The PDK used here is ASAP7 with modified .lib files: the timing, capacitance and power values were changed, while the .lef, .gds and wire RC files are unchanged. All results below are for the modified .lib, and differ from what the original PDK gives.

$ cat config.mk
export PLATFORM = asap7
export DESIGN_NAME = output_display
export DESIGN_NICKNAME = d
export VERILOG_FILES = /design/src/rtl/sup1_pkg.sv /design/src/rtl/bin2bcd_seq.sv /design/src/rtl/output_display.sv
export SDC_FILE = /design/constraint.sdc
export NUM_CORES = 1
export LEC_CHECK = 0
export BUFFER_PORTS_ARGS = -buffer_cell BUFx4_ASAP7_75t_R
export CAP_MARGIN = 20
export CORE_ASPECT_RATIO = 0.7
export CORE_MARGIN = 2
export CORE_UTILIZATION = 55
export CORNER = TC
export DETAILED_ROUTE_END_ITERATION = 8
export PLACE_DENSITY_LB_ADDON = 0.08
export REMOVE_ABC_BUFFERS = 1
export SLEW_MARGIN = 0
export SYNTH_ARGS = -nofsm -noshare
export SYNTH_HDL_FRONTEND = slang
export SYNTH_SLANG_ARGS = --single-unit
export TC_NLDM_LIB_FILES = /design/modified/asap7sc7p5t_AO_RVT_TT_nldm_211120.lib /design/modified/asap7sc7p5t_INVBUF_RVT_TT_nldm_220122.lib /design/modified/asap7sc7p5t_OA_RVT_TT_nldm_211120.lib /design/modified/asap7sc7p5t_SIMPLE_RVT_TT_nldm_211120.lib /design/modified/asap7sc7p5t_SEQ_RVT_TT_nldm_220123.lib
$ cat constraint.sdc
# times in ps, capacitances in fF
create_clock -name clk -period 600 [get_ports clk]
set_input_delay 30 -clock clk [delete_from_list [all_inputs] [get_ports clk]]
set_output_delay 30 -clock clk [all_outputs]
set_load 2 [all_outputs]
$ cat src/rtl/sup1_pkg.sv
// Shared SUP-1 display definitions: segment codes, display FSM encoding and
// the BCD / digit-formatting helpers used by the output stage.
package sup1_pkg;

    localparam int unsigned SEG_W  = 7;
    localparam int unsigned BIN_W  = 8;
    localparam int unsigned BCD_W  = 12;
    localparam int unsigned ITER_W = 3;
    localparam int unsigned NDIG   = 4;

    // Active-low, ordered {g,f,e,d,c,b,a}
    localparam logic [SEG_W-1:0] SEG_BLANK = 7'b1111111;
    localparam logic [SEG_W-1:0] SEG_MINUS = 7'b0111111;
    localparam logic [SEG_W-1:0] SEG_DIGIT [0:9] = '{
        7'b1000000, 7'b1111001, 7'b0100100, 7'b0110000, 7'b0011001,
        7'b0010010, 7'b0000010, 7'b1111000, 7'b0000000, 7'b0010000
    };

    typedef enum logic [1:0] {
        IDLE = 2'd0,
        CONV = 2'd1,
        DONE = 2'd2
    } disp_state_e;

    // Index 0 = ones digit, index 3 = sign digit
    typedef logic [NDIG-1:0][SEG_W-1:0] digits_t;

    // Double-dabble correction: add 3 to every nibble that is 5 or more
    function automatic logic [BCD_W-1:0] bcd_adjust(input logic [BCD_W-1:0] b);
        logic [BCD_W-1:0] r;
        r = b;
        for (int i = 0; i < 3; i++) begin
            if (r[4*i +: 4] >= 4'd5) begin
                r[4*i +: 4] = r[4*i +: 4] + 4'd3;
            end
        end
        return r;
    endfunction

    function automatic logic [SEG_W-1:0] digit_seg(input logic [3:0] d);
        return (d <= 4'd9) ? SEG_DIGIT[d] : SEG_BLANK;
    endfunction

    // Leading-zero blanking; the ones digit is always shown
    function automatic digits_t format_digits(input logic [BCD_W-1:0] bcd,
                                              input logic             neg);
        digits_t d;
        logic [3:0] hun;
        logic [3:0] ten;
        hun  = bcd[11:8];
        ten  = bcd[7:4];
        d[0] = digit_seg(bcd[3:0]);
        d[1] = (hun == 4'd0 && ten == 4'd0) ? SEG_BLANK : digit_seg(ten);
        d[2] = (hun == 4'd0) ? SEG_BLANK : digit_seg(hun);
        d[3] = neg ? SEG_MINUS : SEG_BLANK;
        return d;
    endfunction

endpackage

$ cat src/rtl/bin2bcd_seq.sv
// Sequential double-dabble: one iteration per clock, eight iterations per
// conversion. A start pulse always restarts from scratch.
module bin2bcd_seq
    import sup1_pkg::*;
(
    input  logic             clk,
    input  logic             rst,
    input  logic             start,
    input  logic [BIN_W-1:0] bin,
    output logic             done,
    output logic [BCD_W-1:0] bcd
);

    logic [BIN_W-1:0]  shreg;
    logic [ITER_W-1:0] cnt;
    logic              active;
    logic [BCD_W+BIN_W-1:0] step_c;

    // Adjust then shift the combined {bcd, binary} scratch left by one
    always_comb begin
        step_c = {bcd_adjust(bcd), shreg};
        step_c = step_c << 1;
    end

    always_ff @(posedge clk) begin
        if (rst) begin
            shreg  <= '0;
            bcd    <= '0;
            cnt    <= '0;
            active <= 1'b0;
            done   <= 1'b0;
        end else if (start) begin
            shreg  <= bin;
            bcd    <= '0;
            cnt    <= '0;
            active <= 1'b1;
            done   <= 1'b0;
        end else if (active) begin
            bcd   <= step_c[BCD_W+BIN_W-1:BIN_W];
            shreg <= step_c[BIN_W-1:0];
            cnt   <= cnt + ITER_W'(1);
            if (cnt == ITER_W'(BIN_W - 1)) begin
                active <= 1'b0;
                done   <= 1'b1;
            end
        end else begin
            done <= 1'b0;
        end
    end

endmodule

$ cat src/rtl/output_display.sv
// SUP-1 output stage: latches the bus on oi, converts to decimal and drives a
// 4-digit multiplexed active-low 7-segment display.
module output_display
    import sup1_pkg::*;
#(
    parameter int unsigned REFRESH_DIV = 1000,
    parameter int unsigned DATA_W      = 8
)
(
    input  logic              clk,
    input  logic              rst,
    input  logic [DATA_W-1:0] bus,
    input  logic              oi,
    input  logic              signed_mode,
    output logic [DATA_W-1:0] value,
    output logic              busy,
    output logic [SEG_W-1:0]  seg,
    output logic [NDIG-1:0]   an
);

    localparam int unsigned CNT_W = 16;
    localparam int unsigned SEL_W = 2;

    disp_state_e       state;
    logic              neg;
    logic [ITER_W-1:0] iter;

    logic [CNT_W-1:0]  rcnt;
    logic [SEL_W-1:0]  sel;
    digits_t           dig;

    logic              neg_c;
    logic [DATA_W-1:0] mag_c;
    logic              conv_done;
    logic [BCD_W-1:0]  conv_bcd;

    logic              wrap_c;
    logic              commit_c;
    logic [CNT_W-1:0]  rcnt_next_c;
    logic [SEL_W-1:0]  sel_next_c;
    digits_t           dig_next_c;

    // Magnitude of the bus byte; 0x80 in signed mode wraps to 128
    always_comb begin
        neg_c = signed_mode & bus[DATA_W-1];
        mag_c = neg_c ? DATA_W'(~bus + DATA_W'(1)) : bus;
    end

    bin2bcd_seq u_bin2bcd (
        .clk   (clk),
        .rst   (rst),
        .start (oi),
        .bin   (mag_c),
        .done  (conv_done),
        .bcd   (conv_bcd)
    );

    // Load / convert / commit sequencing; a new oi always restarts
    always_ff @(posedge clk) begin
        if (rst) begin
            state <= IDLE;
            value <= '0;
            neg   <= 1'b0;
            iter  <= '0;
            busy  <= 1'b0;
        end else if (oi) begin
            state <= CONV;
            value <= bus;
            neg   <= neg_c;
            iter  <= '0;
            busy  <= 1'b1;
        end else begin
            case (state)
                CONV: begin
                    iter <= iter + ITER_W'(1);
                    if (iter == ITER_W'(BIN_W - 1)) begin
                        state <= DONE;
                    end
                end
                DONE: begin
                    state <= IDLE;
                    busy  <= 1'b0;
                end
                default: begin
                    state <= IDLE;
                    busy  <= 1'b0;
                end
            endcase
        end
    end

    // Next refresh position and digit contents; seg/an follow them in step
    always_comb begin
        wrap_c      = (rcnt == CNT_W'(REFRESH_DIV - 1));
        rcnt_next_c = wrap_c ? '0 : rcnt + CNT_W'(1);
        sel_next_c  = wrap_c ? sel + SEL_W'(1) : sel;
        commit_c    = (state == DONE) && conv_done && !oi;
        dig_next_c  = commit_c ? format_digits(conv_bcd, neg) : dig;
    end

    always_ff @(posedge clk) begin
        if (rst) begin
            rcnt <= '0;
            sel  <= '0;
            dig  <= {SEG_BLANK, SEG_BLANK, SEG_BLANK, SEG_DIGIT[0]};
            an   <= 4'b1110;
            seg  <= SEG_DIGIT[0];
        end else begin
            rcnt <= rcnt_next_c;
            sel  <= sel_next_c;
            dig  <= dig_next_c;
            an   <= ~(NDIG'(1) << sel_next_c);
            seg  <= dig_next_c[sel_next_c];
        end
    end

endmodule

$ cat asap7_excerpts/config.mk
# Excerpt of asap7/config.mk
# A value set with ?= is a default, which the design's own settings replace.
export DONT_USE_CELLS          = *x1p*_ASAP7* *xp*_ASAP7*
export DONT_USE_CELLS          += SDF* ICG*
export PLACE_DENSITY ?= 0.60
export MIN_ROUTING_LAYER       ?= M2
export MIN_CLK_ROUTING_LAYER   ?= M4
export MAX_ROUTING_LAYER       ?= M7
$ cat asap7_excerpts/tech.lef
# Excerpt of asap7/lef/asap7_tech_1x_201209.lef
LAYER M1
  TYPE ROUTING ;
  DIRECTION VERTICAL ;
  PITCH 0.036 ;
  WIDTH 0.018 ;
END M1
LAYER M2
  TYPE ROUTING ;
  DIRECTION HORIZONTAL ;
  WIDTH 0.018 ;
  PITCH 0.045 0.036 ;
END M2
LAYER M3
  TYPE ROUTING ;
  DIRECTION VERTICAL ;
  PITCH 0.036 ;
  WIDTH 0.018 ;
END M3
LAYER M4
  TYPE ROUTING ;
  DIRECTION HORIZONTAL ;
  PITCH 0.048 ;
  WIDTH 0.024 ;
END M4
LAYER M5
  TYPE ROUTING ;
  DIRECTION VERTICAL ;
  PITCH 0.048 ;
  WIDTH 0.024 ;
END M5
LAYER M6
  TYPE ROUTING ;
  DIRECTION HORIZONTAL ;
  PITCH 0.064 ;
  WIDTH 0.032 ;
END M6
LAYER M7
  TYPE ROUTING ;
  DIRECTION VERTICAL ;
  PITCH 0.064 ;
  WIDTH 0.032 ;
  TYPE ROUTING ;
  DIRECTION VERTICAL ;
END M7
# Excerpt of asap7/lef/asap7sc7p5t_28_R_1x_220121a.lef
SITE asap7sc7p5t
  CLASS CORE ;
  SIZE 0.054 BY 0.270 ;
END asap7sc7p5t
$ cat asap7_excerpts/setRC.tcl
# Excerpt of asap7/setRC.tcl
# kohm/um and fF/um, for estimates until the routed wires are extracted.
set_layer_rc -layer M2 -resistance 4.62311E-02 -capacitance 1.84542E-01
set_layer_rc -layer M3 -resistance 3.63251E-02 -capacitance 1.53955E-01
set_layer_rc -layer M4 -resistance 2.03083E-02 -capacitance 1.89434E-01
set_layer_rc -layer M5 -resistance 1.93005E-02 -capacitance 1.71593E-01
set_layer_rc -layer M6 -resistance 1.18619E-02 -capacitance 1.76146E-01
set_layer_rc -layer M7 -resistance 1.25311E-02 -capacitance 1.47030E-01
set_wire_rc -signal -resistance 3.23151E-02 -capacitance 1.73323E-01
set_wire_rc -clock -resistance 5.13971E-02 -capacitance 1.44549E-01
$ cat asap7_excerpts/modified/cells.lib
/* Modified .lib (not the original ASAP7 values) */
/* Excerpt of the modified library that the flow read. It holds, for a selection of cell families,
   the type with the most instances after synthesis of run 1. It also covers part of the worst setup
   path after layout of run 1. Some of that path's arcs have their delay table, with only the index
   points near the path's slews and loads. The other tables are samples, cut to their first index
   points. Units and nominal conditions, the same in each file, are given once. Everything else is
   left out. */
/* /design/modified/asap7sc7p5t_AO_RVT_TT_nldm_211120.lib (modified) */
library (asap7sc7p5t_AO_RVT_TT_nldm_211120) {
  delay_model : table_lookup;
  capacitive_load_unit (1,ff);
  leakage_power_unit : "1pW";
  time_unit : "1ps";
  voltage_unit : "1V";
  input_threshold_pct_fall : 50;
  input_threshold_pct_rise : 50;
  nom_voltage : 0.7;
  output_threshold_pct_fall : 50;
  output_threshold_pct_rise : 50;
  slew_lower_threshold_pct_fall : 10;
  slew_lower_threshold_pct_rise : 10;
  slew_upper_threshold_pct_fall : 90;
  slew_upper_threshold_pct_rise : 90;
  lu_table_template (delay_template_7x7_x1) {
    variable_1 : input_net_transition;
    variable_2 : total_output_net_capacitance;
  }
  power_lut_template (power_template_7x7_x1) {
    variable_1 : input_transition_time;
    variable_2 : total_output_net_capacitance;
  }
  cell (AO21x1_ASAP7_75t_R) {
    area : 0.08748;
    leakage_power () {
      value : 66.7332;
    }
    pin (Y) {
      direction : output;
      function : "(A1 * A2) + (B)";
      max_capacitance : 46.08;
      timing () {
        related_pin : "A1";
        timing_sense : positive_unate;
        timing_type : combinational;
        cell_rise (delay_template_7x7_x1) {
          index_1 ("5, 10");
          index_2 ("0.72, 1.44, 2.88");
          values ( \
            "26.4207, 31.6065, 41.0294", \
            "28.1763, 33.3595, 42.7739" \
          );
        }
      }
      internal_power () {
        related_pin : "B";
        when : "(!A1 * !A2)";
        rise_power (power_template_7x7_x1) {
          index_1 ("5, 10, 20");
          index_2 ("0.72, 1.44");
          values ( \
            "0.0717611, 0.0746395", \
            "0.0688075, 0.0715233", \
            "0.0659136, 0.0682024" \
          );
        }
      }
    }
    pin (A1) {
      direction : input;
      capacitance : 0.483742;
    }
    pin (A2) {
      direction : input;
      capacitance : 0.495917;
    }
    pin (B) {
      direction : input;
      capacitance : 0.496541;
    }
  }
}
/* /design/modified/asap7sc7p5t_INVBUF_RVT_TT_nldm_220122.lib (modified) */
library (asap7sc7p5t_INVBUF_RVT_TT_nldm_211120) {
  lu_table_template (delay_template_7x7_x1) {
    variable_1 : input_net_transition;
    variable_2 : total_output_net_capacitance;
  }
  cell (BUFx2_ASAP7_75t_R) {
    area : 0.0729;
    leakage_power () {
      value : 75.0343;
    }
    pin (Y) {
      direction : output;
      function : "A";
      max_capacitance : 92.16;
      timing () {
        related_pin : "A";
        timing_sense : positive_unate;
        timing_type : combinational;
        cell_rise (delay_template_7x7_x1) {
          index_1 ("5, 10, 20");
          index_2 ("1.44, 2.88, 5.76");
          values ( \
            "18.1674, 21.7244, 28.134", \
            "20.0745, 23.5567, 30.0838", \
            "23.5402, 27.0459, 33.4272" \
          );
        }
      }
    }
    pin (A) {
      direction : input;
      capacitance : 0.491537;
    }
  }
  cell (INVx1_ASAP7_75t_R) {
    area : 0.04374;
    leakage_power () {
      value : 28.6489;
    }
    pin (Y) {
      direction : output;
      function : "!A";
      max_capacitance : 46.08;
      timing () {
        related_pin : "A";
        timing_sense : negative_unate;
        timing_type : combinational;
        cell_rise (delay_template_7x7_x1) {
          index_1 ("5, 10");
          index_2 ("0.72, 1.44, 2.88");
          values ( \
            "10.9133, 15.5492, 24.6093", \
            "13.745, 18.3531, 27.3544" \
          );
        }
      }
    }
    pin (A) {
      direction : input;
      capacitance : 0.607529;
    }
  }
}
/* /design/modified/asap7sc7p5t_OA_RVT_TT_nldm_211120.lib (modified) */
library (asap7sc7p5t_OA_RVT_TT_nldm_211120) {
  lu_table_template (delay_template_7x7_x1) {
    variable_1 : input_net_transition;
    variable_2 : total_output_net_capacitance;
  }
  cell (OA211x2_ASAP7_75t_R) {
    area : 0.11664;
    pin (Y) {
      direction : output;
      function : "(A1 * B * C) + (A2 * B * C)";
      max_capacitance : 92.16;
      timing () {
        related_pin : "A1";
        timing_sense : positive_unate;
        timing_type : combinational;
        cell_fall (delay_template_7x7_x1) {
          index_1 ("40, 80, 160, 320");
          index_2 ("1.44, 2.88");
          values ( \
            "77.2107, 84.7014", \
            "92.9213, 100.839", \
            "116.826, 125.273", \
            "151.976, 161.281" \
          );
        }
      }
    }
    pin (A1) {
      direction : input;
      capacitance : 0.507616;
    }
    pin (A2) {
      direction : input;
      capacitance : 0.537584;
    }
    pin (B) {
      direction : input;
      capacitance : 0.409564;
    }
    pin (C) {
      direction : input;
      capacitance : 0.420632;
    }
  }
  cell (OA21x2_ASAP7_75t_R) {
    area : 0.10206;
    leakage_power () {
      value : 65.7941;
    }
    pin (Y) {
      direction : output;
      function : "(A1 * B) + (A2 * B)";
      max_capacitance : 92.16;
      timing () {
        related_pin : "A1";
        timing_sense : positive_unate;
        timing_type : combinational;
        cell_rise (delay_template_7x7_x1) {
          index_1 ("40, 80, 160");
          index_2 ("5.76, 11.52");
          values ( \
            "79.657, 102.389", \
            "94.7036, 117.543", \
            "115.319, 138.153" \
          );
        }
      }
    }
    pin (A1) {
      direction : input;
      capacitance : 0.576871;
    }
    pin (A2) {
      direction : input;
      capacitance : 0.608287;
    }
    pin (B) {
      direction : input;
      capacitance : 0.59556;
    }
  }
}
/* /design/modified/asap7sc7p5t_SIMPLE_RVT_TT_nldm_211120.lib (modified) */
library (asap7sc7p5t_SIMPLE_RVT_TT_nldm_211120) {
  lu_table_template (delay_template_7x7_x1) {
    variable_1 : input_net_transition;
    variable_2 : total_output_net_capacitance;
  }
  power_lut_template (power_template_7x7_x1) {
    variable_1 : input_transition_time;
    variable_2 : total_output_net_capacitance;
  }
  cell (AND3x1_ASAP7_75t_R) {
    area : 0.08748;
    leakage_power () {
      value : 45.342;
    }
    pin (Y) {
      direction : output;
      function : "(A * B * C)";
      max_capacitance : 46.08;
      timing () {
        related_pin : "A";
        timing_sense : positive_unate;
        timing_type : combinational;
        cell_rise (delay_template_7x7_x1) {
          index_1 ("5, 10, 20");
          index_2 ("0.72, 1.44, 2.88");
          values ( \
            "30.4454, 35.703, 44.6943", \
            "32.2466, 37.5699, 46.458", \
            "36.2305, 41.4007, 50.3764" \
          );
        }
      }
    }
    pin (A) {
      direction : input;
      capacitance : 0.760784;
    }
    pin (B) {
      direction : input;
      capacitance : 0.713389;
    }
    pin (C) {
      direction : input;
      capacitance : 0.712454;
    }
  }
  cell (MAJx2_ASAP7_75t_R) {
    area : 0.13122;
    leakage_power () {
      value : 102.253;
    }
    pin (Y) {
      direction : output;
      function : "(A * B) + (A * C) + (B * C)";
      max_capacitance : 92.16;
      timing () {
        related_pin : "A";
        timing_sense : positive_unate;
        timing_type : combinational;
        cell_rise (delay_template_7x7_x1) {
          index_1 ("5, 10, 20");
          index_2 ("1.44, 2.88");
          values ( \
            "22.8968, 26.9598", \
            "24.4554, 28.5103", \
            "27.8732, 31.9122" \
          );
        }
      }
    }
    pin (A) {
      direction : input;
      capacitance : 0.651404;
    }
    pin (B) {
      direction : input;
      capacitance : 1.2292;
    }
    pin (C) {
      direction : input;
      capacitance : 1.04532;
    }
  }
  cell (NAND2x1_ASAP7_75t_R) {
    area : 0.08748;
    leakage_power () {
      value : 61.1278;
    }
    pin (Y) {
      direction : output;
      function : "(!A) + (!B)";
      max_capacitance : 46.08;
      timing () {
        related_pin : "A";
        timing_sense : negative_unate;
        timing_type : combinational;
        cell_rise (delay_template_7x7_x1) {
          index_1 ("40, 80");
          index_2 ("0.72, 1.44");
          values ( \
            "39.0366, 46.3361", \
            "53.4199, 63.7709" \
          );
        }
      }
      internal_power () {
        related_pin : "B";
        rise_power (power_template_7x7_x1) {
          index_1 ("5, 10");
          index_2 ("0.72, 1.44");
          values ( \
            "0.145421, 0.151206", \
            "0.1397, 0.144233" \
          );
        }
      }
    }
    pin (A) {
      direction : input;
      capacitance : 0.851557;
    }
    pin (B) {
      direction : input;
      capacitance : 0.851685;
    }
  }
  cell (NOR2x1_ASAP7_75t_R) {
    area : 0.08748;
    leakage_power () {
      value : 57.444;
    }
    pin (Y) {
      direction : output;
      function : "(!A * !B)";
      max_capacitance : 46.08;
      timing () {
        related_pin : "A";
        timing_sense : negative_unate;
        timing_type : combinational;
        cell_fall (delay_template_7x7_x1) {
          index_1 ("80, 160, 320");
          index_2 ("2.88, 5.76, 11.52");
          values ( \
            "57.8316, 77.7745, 109.07", \
            "78.4345, 105.733, 147.122", \
            "106.557, 143.617, 199.304" \
          );
        }
      }
      timing () {
        related_pin : "B";
        timing_sense : negative_unate;
        timing_type : combinational;
        cell_rise (delay_template_7x7_x1) {
          index_1 ("20, 40");
          index_2 ("0.72, 1.44");
          values ( \
            "18.7852, 24.2126", \
            "23.9837, 31.2333" \
          );
        }
      }
    }
    pin (A) {
      direction : input;
      capacitance : 0.881197;
    }
    pin (B) {
      direction : input;
      capacitance : 0.895118;
    }
  }
  cell (NOR3x1_ASAP7_75t_R) {
    area : 0.16038;
    pin (Y) {
      direction : output;
      function : "(!A * !B * !C)";
      max_capacitance : 46.08;
      timing () {
        related_pin : "B";
        timing_sense : negative_unate;
        timing_type : combinational;
        cell_fall (delay_template_7x7_x1) {
          index_1 ("40, 80");
          index_2 ("1.44, 2.88, 5.76, 11.52");
          values ( \
            "36.537, 45.7401, 60.6786, 89.1095", \
            "49.3237, 61.0978, 80.5528, 111.169" \
          );
        }
      }
    }
    pin (A) {
      direction : input;
      capacitance : 1.15794;
    }
    pin (B) {
      direction : input;
      capacitance : 1.12482;
    }
    pin (C) {
      direction : input;
      capacitance : 1.08698;
    }
  }
  cell (OR3x1_ASAP7_75t_R) {
    area : 0.08748;
    leakage_power () {
      value : 39.5146;
    }
    pin (Y) {
      direction : output;
      function : "(A) + (B) + (C)";
      max_capacitance : 46.08;
      timing () {
        related_pin : "A";
        timing_sense : positive_unate;
        timing_type : combinational;
        cell_rise (delay_template_7x7_x1) {
          index_1 ("5, 10");
          index_2 ("0.72, 1.44, 2.88");
          values ( \
            "21.0214, 25.8567, 35.0455", \
            "23.669, 28.4951, 37.6985" \
          );
        }
      }
    }
    pin (A) {
      direction : input;
      capacitance : 0.774877;
    }
    pin (B) {
      direction : input;
      capacitance : 0.724511;
    }
    pin (C) {
      direction : input;
      capacitance : 0.724886;
    }
  }
  cell (XOR2x2_ASAP7_75t_R) {
    area : 0.16038;
    leakage_power () {
      value : 117.255;
    }
    pin (Y) {
      direction : output;
      function : "(A * !B) + (!A * B)";
      max_capacitance : 92.16;
      timing () {
        related_pin : "A";
        timing_sense : positive_unate;
        timing_type : combinational;
        when : "!B";
        cell_rise (delay_template_7x7_x1) {
          index_1 ("5, 10");
          index_2 ("1.44, 2.88, 5.76");
          values ( \
            "36.5078, 42.6993, 53.3106", \
            "38.4196, 44.6069, 55.218" \
          );
        }
      }
    }
    pin (A) {
      direction : input;
      capacitance : 0.874795;
    }
    pin (B) {
      direction : input;
      capacitance : 0.923429;
    }
  }
}
/* /design/modified/asap7sc7p5t_SEQ_RVT_TT_nldm_220123.lib (modified) */
library (asap7sc7p5t_SEQ_RVT_TT_nldm_220123) {
  lu_table_template (delay_template_7x7) {
    variable_1 : input_net_transition;
    variable_2 : total_output_net_capacitance;
  }
  power_lut_template (passive_power_template_7x1) {
    variable_1 : input_transition_time;
  }
  cell (DFFHQNx1_ASAP7_75t_R) {
    area : 0.2916;
    leakage_power () {
      value : 82.7053;
    }
    pin (QN) {
      direction : output;
      function : "IQN";
      max_capacitance : 46.08;
      timing () {
        related_pin : "CLK";
        timing_sense : non_unate;
        timing_type : rising_edge;
        cell_rise (delay_template_7x7) {
          index_1 ("20, 40");
          index_2 ("1.44, 2.88, 5.76, 11.52");
          values ( \
            "100.446, 114.495, 138.048, 179.882", \
            "110.01, 124.069, 147.614, 189.471" \
          );
        }
      }
    }
    pin (CLK) {
      direction : input;
      capacitance : 0.50322;
      internal_power () {
        when : "(!D * !QN)";
        fall_power (passive_power_template_7x1) {
          index_1 ("5, 10");
          values ( \
            "0.430378, 0.427804" \
          );
        }
      }
    }
    pin (D) {
      direction : input;
      capacitance : 0.592351;
    }
    ff (IQN,IQNN) {
      clocked_on : "CLK";
      next_state : "!D";
    }
  }
}
Results with the modified .lib:
; ---- Use of the excerpt's cells after synthesis of run 1
[synth_cells_by_type]
columns = lib_cell, n, total_area_um2
row1 = DFFHQNx1, 97, 28.285
row2 = INVx1, 58, 2.537
row3 = NAND2x1, 53, 4.636
row4 = AO21x1, 48, 4.199
row5 = AND3x1, 47, 4.112
row6 = BUFx2, 44, 3.208
row7 = OA21x2, 26, 2.654
row8 = OR3x1, 24, 2.100
row9 = OA211x2, 21, 2.449
row10 = NOR2x1, 19, 1.662
row11 = XOR2x2, 11, 1.764
row12 = NOR3x1, 6, 0.962
row13 = MAJx2, 1, 0.131
row14 = types not in the excerpt (26), 143, 16.986
row15 = all cells, 598, 75.685

; ---- Cell delays on the worst setup path of the routed design of run 1
; Loads are pin plus wire capacitance. Wire resistance can move a delay away from a plain table lookup.
[layout_path_start]
path_kind = register -> register
launch_clk_at_ps = 70.2
[layout_arcs]
columns = lib_cell, pins, edges, input_wire_delay_ps, in_slew_ps, output_load_fF, cell_delay_ps
row1 = DFFHQNx1, CLK->QN, rise->rise, 0.0, 33.5, 3.73, 127.8
row2 = NOR3x1, B->Y, rise->fall, 0.1, 79.7, 3.03, 61.8
row3 = NAND2x1, A->Y, fall->rise, 0.6, 64.8, 1.27, 54.9
row4 = OA21x2, A1->Y, rise->rise, 0.1, 55.4, 10.11, 101.3
row5 = NOR2x1, A->Y, rise->fall, 2.9, 100.8, 5.68, 84.3
row6 = OA211x2, A1->Y, fall->fall, 0.2, 95.2, 1.08, 95.4
row7 = NOR2x1, B->Y, fall->rise, 0.1, 27.5, 0.64, 20.0
[layout_path_end]
arrival_ps = 619.9
t_required_ps = 647.7
path_slack_ps = 27.8

Results with the modified .lib:
==> results.md, run 1 <==
* Max cap viols at 0
* Clk_skew at around 5.4 ps
* Finished Cell Area at between 80 and 90 sq um
* Area Growth Syn to Fin at 9.48%
* Synth Instances at ~600
* Grt peak-use layer: M2
* Number of H-tree levels at 3
* Final core occ at a little over three fifths
* M4 usage at just under 2%
* Number of CTS-inserted buffers at 9
* Hold Crit Class: input pin to flip-flop
* Die area at between 200 and 250 sq um
* Wire length on M2 at around 640 microns
* WL final at approximately 1.4 mm
* Fmax at ~1.7 GHz
* Cell family with most CP delay: simple AND/OR/NAND/NOR gates
* Max clock buf depth at 2
* ANT cells at 0
* Async SR Flop Fraction at 0%
* Crit path launch: rcnt[6]$_SDFF_PP0_
* Post-DRT Antenna Nets at 0
* Pre-CTS WS at slightly below 40 ps
* Routed len/inst at roughly 2.0 microns
* Unrepaired setup endpoints after global routing: no
* Largest net degree at the start of global routing at 40
* Worst Path Required at about 650 ps
* GP Congestion at 0.582
* First-pass iteration count of the detailed router at 4
* Tmin final at about 570 ps
* Mean Syn Cell Area at around 0.13 sq um
* Power Density at about 3400 mW/mm^2
* Layout cell share with drive strength beyond 1 at between 30% and 40%
* Vias at 5,297
* Reg-to-Reg Start: rcnt[6]$_SDFF_PP0_
* Max-slew headroom at 26.4%
* Number of global-route vias before repair at ~4,700
* Die Ht at 13.8 microns
* WP buf/inv at 0
* Grt M3 use at a little under an eighth
* First-pass GRT wire length at approximately 2.3 mm
* DR iter-0 viols at 157
* YS warnings at 1
* Peak supply drop at approximately 1.1 mV
* Worst setup margin at about 28 ps
* M3 WL at around 600 microns
* DR vias/cell at 7.55
* Core Region at around 130 sq um
* Synth unique cells at 39
* Worst path max stage delay at between 100 and 150 ps
* Worst hold start: rst
* Ys flop type: DFFHQNx1
* Pleak at about 38 nW
* DP HPWL at 1.06 mm
* CP dominant cell by count: NOR2x1
* Worst-Skew Late Latency at around 71 ps
* Nets at about 640
* TritonCTS clock tree: done
* Crit path arrival time at between 600 and 700 ps
* Measured slew at the worst slew-check pin at roughly 240 ps
* Clock tree sinks at a little under 100
* Die width at 18.0 microns
* Final Max Tran Viols at 0
* CP Launch Type: flip-flop
* GRT Util Overall at ~7%
* Worst-path fanout max at 11
* Crit path kind: flip-flop to flip-flop
* Most common cell after layout, fill and taps aside: DFFHQNx1
* Tcrit/Tclk final at about 95%
* Status: finished clean
* Placed Area at 80.2 sq um
* # DRC at 0
* Commonest non-fill, non-tap cells in the layout: DFFHQNx1, INVx1, NAND2x1
* Starting density of the core at a little under three fifths
* Synth Register Bits at 97
* Clk pin slew, worst setup/hold paths at roughly 34 ps
* Crit end category: flip-flop
* Crit-path cells: NOR3x1 > NAND2x1 > OA21x2 > NOR2x1 > OA211x2 > NOR2x1
* Row count at 35
* Total Neg Setup Slack at 0 ps
* Final setup violating endpoints at 0
* Hold Violations, Final at 0
* GRT M2 Usage at roughly 19%
* M4 WL post-DR at about 150 microns
* Io pins at 32
* Seq/Total Area, Yosys at between 30% and 40%
* Syn Std Cell Area at approximately 76 sq um
* GRT overflow at 0
* CTS root buffer: BUFx4
* Worst-path cell with the longest stage delay: DFFHQNx1
* Number of port buffers at 31
-- sequential cells by signal, indices dropped and copies added, names as in the netlist --
signal	count
iter	3
u_bin2bcd.cnt	3
u_bin2bcd.active	1
u_bin2bcd.done	1
value	8
an	4
u_bin2bcd.bcd	12
neg	1
seg	7
u_bin2bcd.shreg	8
dig	28
rcnt	16
state	2
sel	2
busy	1
-- per-stage QoR --
step | total power [mW] | hold WS (ps) | cells
3_5_place_dp | 0.186 | 85.7 | 684
2_1_floorplan | 0.176 | 20.9 | 550
3_3_place_gp | 0.186 | 85.5 | 684
6_report | 0.283 | 4.39 | 702
4_1_cts | 0.285 | 1.51 | 701
5_1_grt | 0.293 | 1.50 | 702
-- report_power, final --
part / internal [mW] / switching, mW / leakage [nW]
logic: 0.0127 / 0.0189 / 28.8
registers: 0.145 / 0.00281 / 7.64
clock network: 0.0294 / 0.0737 / 1.33
-- final cells by class --
cell class,count,area [sq um]
well taps,70,2.04
repair buffers,66,6.25
fillers,696,48.8
inverters,58,2.55
clock buffers,11,1.36
multi-input cells,395,41.2
flip-flops and latches,97,28.3
clock inverters,5,1.18
-- Yosys cell counts (all sizes together), types with 9 or more instances --
| library cell | count | area [sq um] |
|---|---|---|
| DFFHQN | 97 | 28.3 |
| XOR2 | 11 | 1.76 |
| NAND2 | 53 | 4.64 |
| NOR2 | 19 | 1.66 |
| AND2 | 32 | 2.86 |
| BUF | 48 | 3.67 |
| AOI21 | 11 | 1.28 |
| OAI21 | 10 | 1.17 |
| AND3 | 47 | 4.11 |
| INV | 58 | 2.54 |
| XNOR2 | 10 | 1.60 |
| OA21 | 26 | 2.65 |
| OR2 | 19 | 1.66 |
| OR3 | 25 | 2.20 |
| OA211 | 21 | 2.45 |
| OR4 | 9 | 0.933 |
| AND4 | 11 | 1.12 |
| AO21 | 48 | 4.20 |
-- metal layers --
| layer | part of all wire (%) | vias to the layer above |
|---|---|---|
| M1 | - | 2097 |
| M7 | 0 | - |
| M3 | 42 | 324 |
| M4 | 11 | 33 |
| M5 | 1.8 | 0 |
| M2 | 45 | 2843 |
| M6 | 0 | 0 |
-- final timing paths --
path                                endpoint  cells past startpoint  slack [ps]
max                        seg[6]$_SDFF_PP1_                      6          28
min          u_bin2bcd.shreg[0]$_SDFFE_PP0P_                      2           4
max reg2reg                seg[6]$_SDFF_PP1_                      6          28
min reg2reg      u_bin2bcd.done$_SDFFE_PP0P_                      1         108
-- kinds of logic after synthesis --
kind of cell	synth area share, %
XOR/XNOR	4.45
buffers and inverters	8.21
AND/OR/NAND/NOR	27.4
flip-flops	37.4
adder cells (fa/ha/maj)	0.173
AO/OA/AOI/OAI	22.4
-- repair_timing --
action / in CTS / in global routing
setup buffers: 0 / 0
hold endpoints to repair: 1 / 1
gates resized for setup: 0 / 0
setup endpoints to repair: 0 / 0
hold buffers: 1 / 1
(Power assumes the default switching activity.)
==> run 2: changes to the inputs <==
SYNTH_HIERARCHICAL = 1   (was unset)
SYNTH_MINIMUM_KEEP_SIZE = 0   (was unset)
Results with the modified .lib:
==> run 2 against run 1 <==
Effect of this change:
- synthesized cell count fell by 3.7%
- non-clock buffer count rose by 1
- clock power fell by 7%
- setup slack improved by 11 ps
- power fell by 2.2%
- critical path type unchanged
- largest power group unchanged
==> results.md, run 2 <==
* Number of CTS-inserted buffers at 9 (unchanged)
* Peak supply drop at 1.13 mV (was 1.06 mV)
* GRT overflow at 0 (unchanged)
* Io pins at 32 (unchanged)
* Biggest register: dig (unchanged)
* DR iter-0 viols at 123 (was 157)
* Post-synthesis compound-gate area fraction at 20.5% (was 22.4%)
* Fmax at 1.78 GHz (was 1.75 GHz)
* Largest net degree at the start of global routing at 36 (was 40)
* # DRC at 0 (unchanged)
* XOR/XNOR Fraction of Synth Area at 4.58% (was 4.45%)
* Total Neg Setup Slack at 0 ps (unchanged)
* Wire length on M2 at 556 microns (was 640 microns)
* Final Max Tran Viols at 0 (unchanged)
* Worst reg2reg path depth at 7 (was 6)
* Max-slew headroom at 36.9% (was 26.4%)
* Tcrit/Tclk final at 93.5% (was 95.4%)
* WL final at 1.26 mm (was 1.42 mm)
* # placed instances at 671 (was 684)
* Clock tree sinks at 97 (unchanged)
* Die width at 17.8 microns (was 18.0 microns)
* Max cap viols at 0 (unchanged)
* Worst Path Required at 648 ps (about the same)
* Most common cell after layout, fill and taps aside: DFFHQNx1 (unchanged)
* Reg2reg setup slack at 39 ps (was 28 ps)
* Core Region at 130 sq um (was 132 sq um)
* Crit-path cells: INVx1 > OR5x1 > OA21x2 > OA211x2 > OR4x1 > OAI21x1 > AO22x1 (was NOR3x1 > NAND2x1 > OA21x2 > NOR2x1 > OA211x2 > NOR2x1)
* Syn Std Cell Area at 73.5 sq um (was 75.7 sq um)
* M3 WL at 585 microns (was 601 microns)
* Hold Violations, Final at 0 (unchanged)
* Clk pin slew, worst setup/hold paths at 32 ps (was 34 ps)
* TritonCTS clock tree: done (unchanged)
* YS warnings at 33 (was 1)
* Synth top area share at 38.5% (was 37.4%)
* Crit end category: flip-flop (unchanged)
* Crit path arrival time at 609 ps (was 620 ps)
* Synth cell count leaders: DFFHQNx1, INVx1, NAND2x1 (unchanged)
* Worst Hold Path EP: u_bin2bcd/shreg[0]$_SDFFE_PP0P_ (was u_bin2bcd.shreg[0]$_SDFFE_PP0P_)
* Worst-Skew Late Latency at 71 ps (about the same)
* Tmin final at 561 ps (was 572 ps)
* Synth Instances at 576 (was 598)
* Number of port buffers at 31 (unchanged)
* Worst hold margin at 4.50 ps (was 4.39 ps)
* DP HPWL at 913 microns (was 1.06 mm)
* GRT Util Overall at 6.32% (was 6.96%)
* Worst path max stage delay at 121 ps (was 128 ps)
* Die Ht at 13.7 microns (was 13.8 microns)
* Pleak at 36.8 nW (was 37.8 nW)
* Status: finished clean (unchanged)
* First-pass iteration count of the detailed router at 4 (unchanged)
* Layout cell share with drive strength beyond 1 at 32.5% (was 34.0%)
* Die area at 244 sq um (was 249 sq um)
* DR vias/cell at 7.17 (was 7.55)
* Largest family of logic cells by synthesized area: simple AND/OR/NAND/NOR gates (unchanged)
* Final instance count without filler cells at 688 (was 702)
* Area contributors post-synth: DFFHQNx1, NAND2x1, OA211x2, AND3x1, AO21x1 (was DFFHQNx1, NAND2x1, AO21x1, AND3x1, BUFx2)
* GP Congestion at 0.550 (was 0.582)
* Placed Area at 78.1 sq um (was 80.2 sq um)
* Commonest non-fill, non-tap cells in the layout: DFFHQNx1, INVx1, NAND2x1 (unchanged)
* WP buf/inv at 1 (was 0)
* Worst-path cell with the longest stage delay: DFFHQNx1 (unchanged)
* Clk_skew at 5.31 ps (was 5.36 ps)
* Leading cell type by number of instances after synthesis: DFFHQNx1 (unchanged)
* Synth unique cells at 37 (was 39)
* Seq/Total Area, Yosys at 38.5% (was 37.4%)
* Cell family with most CP delay: compound AO/OA/AOI/OAI gates (was simple AND/OR/NAND/NOR gates)
* Crit path kind: flip-flop to flip-flop (unchanged)
* Nets at 625 (was 639)
* Finished Cell Area at 80.2 sq um (was 82.9 sq um)
* Reg-to-Reg Start: u_bin2bcd/bcd[10]$_SDFFE_PP0P_ (was rcnt[6]$_SDFF_PP0_)
* Row count at 35 (unchanged)
* Number of H-tree levels at 3 (unchanged)
* Simple-gate portion of the synthesized area at 26.7% (was 27.4%)
* Hold depth at 2 (unchanged)
* Yosys top cell by area: DFFHQNx1 (unchanged)
* Worst-path fanout max at 4 (was 11)
* Routed len/inst at 1.83 microns (was 2.02 microns)
* Area Growth Syn to Fin at 9.15% (was 9.48%)
* Starting density of the core at 56.7% (was 57.5%)
* Mean Syn Cell Area at 0.128 sq um (was 0.127 sq um)
* Ys flop type: DFFHQNx1 (unchanged)
* Number of global-route vias before repair at 4,422 (was 4,699)
* Setup bufs post-CTS at 0 (unchanged)
* CTS root buffer: BUFx4 (unchanged)
* Max clock buf depth at 2 (unchanged)
* CP Launch Type: flip-flop (unchanged)
* ANT cells at 0 (unchanged)
* First-pass GRT wire length at 2.07 mm (was 2.33 mm)
* Async SR Flop Fraction at 0% (unchanged)
* Unrepaired setup endpoints after global routing: no (unchanged)
* Measured slew at the worst slew-check pin at 202 ps (was 236 ps)
* Number of gates resized after CTS at 0 (unchanged)
* Final setup violating endpoints at 0 (unchanged)
* Post-synthesis adder-cell area fraction at 0.179% (was 0.173%)
* Reg-to-reg endpoint: seg[3]$_SDFF_PP0_ (was seg[6]$_SDFF_PP1_)
* Max FFs per register at 28 (unchanged)
* Post-DRT Antenna Nets at 0 (unchanged)
* M4 WL post-DR at 98 microns (was 154 microns)
* Biggest regs: dig: 28 flops, rcnt: 16 flops, u_bin2bcd/bcd: 12 flops (was dig: 28 flops, rcnt: 16 flops, u_bin2bcd.bcd: 12 flops)
* Hold Crit Class: input pin to flip-flop (unchanged)
* Power Density at 3450 mW/mm^2 (was 3420 mW/mm^2)
* Worst hold start: rst (unchanged)
* Synth Register Bits at 97 (unchanged)
* Vias at 4,933 (was 5,297)
run 2: cell count changes after synthesis, moves of 8 or more:
cell / before / now
AND2x2: 31 / 20
AND3x1: 47 / 32
AO21x1: 48 / 32
BUFx2: 44 / 31
NAND2x1: 53 / 64
OA211x2: 21 / 35
OA21x2: 26 / 12
OR3x1: 24 / 32
run 2: worst max path at each step:
stage / startpoint / end / slack [ps] / cells after the start
3_5_place_dp: u_bin2bcd/bcd[10]$_SDFFE_PP0P_ / seg[3]$_SDFF_PP0_ / 43 / 7
4_1_cts: u_bin2bcd/bcd[10]$_SDFFE_PP0P_ / seg[3]$_SDFF_PP0_ / 42 / 7
2_1_floorplan: state[0]$_SDFFE_PP0P_ / seg[6]$_SDFF_PP1_ / -73 / 6
6_report: u_bin2bcd/bcd[10]$_SDFFE_PP0P_ / seg[3]$_SDFF_PP0_ / 39 / 7
3_3_place_gp: u_bin2bcd/bcd[10]$_SDFFE_PP0P_ / seg[3]$_SDFF_PP0_ / 50 / 7
5_1_grt: u_bin2bcd/bcd[10]$_SDFFE_PP0P_ / seg[3]$_SDFF_PP0_ / 25 / 7
run 2: kinds of logic (layout without fill, tap and decap cells):
kind of cell,count (synthesis),in the layout
XOR/XNOR,21,21
buffers and inverters,110,152
AO/OA/AOI/OAI,134,134
adder cells (fa/ha/maj),1,1
AND/OR/NAND/NOR,213,213
flip-flops,97,97
run 2: metrics by stage:
step	utilization (%)	total power [mW]	setup WS (ps)
after floorplan	-	0.178	-72.6
after global placement	60.3	0.187	50.3
after detailed placement	60.3	0.187	42.9
after CTS	61.9	0.279	42.2
after global routing	61.9	0.285	25.1
final	61.9	0.277	39.2
run 2: metal layers:
| metal | global-route usage, % | vias to the layer above | share of wire, % |
|---|---|---|---|
| M7 | 0 | - | 0 |
| M6 | 0 | 0 | 0 |
| M5 | 1.28 | 2 | 1.4 |
| M4 | 2.41 | 25 | 7.8 |
| M3 | 11.6 | 194 | 47 |
| M2 | 15.5 | 2688 | 44 |
| M1 | - | 2024 | - |
run 2: where the power goes:
part | internal, mW | switching (mW) | total [mW]
clock | 0.0231 | 0.0726 | 0.0956
combinational | 0.0130 | 0.0192 | 0.0322
sequential | 0.145 | 0.00360 | 0.149
total | 0.182 | 0.0953 | 0.277
run 2: layout make-up:
| cell class | count | area, sq um |
|---|---|---|
| timing repair buffer | 67 | 6.42 |
| multi-input combinational | 369 | 38.2 |
| tap | 70 | 2.04 |
| fill | 688 | 49.4 |
| sequential | 97 | 28.3 |
| clock buffer | 10 | 1.02 |
| clock inverter | 6 | 1.01 |
| inverter | 69 | 3.22 |
run 2: what timing repair did:
action,in CTS,in global routing
hold buffers,1,0
endpoints found under the hold margin,1,0
setup endpoints to repair,0,0
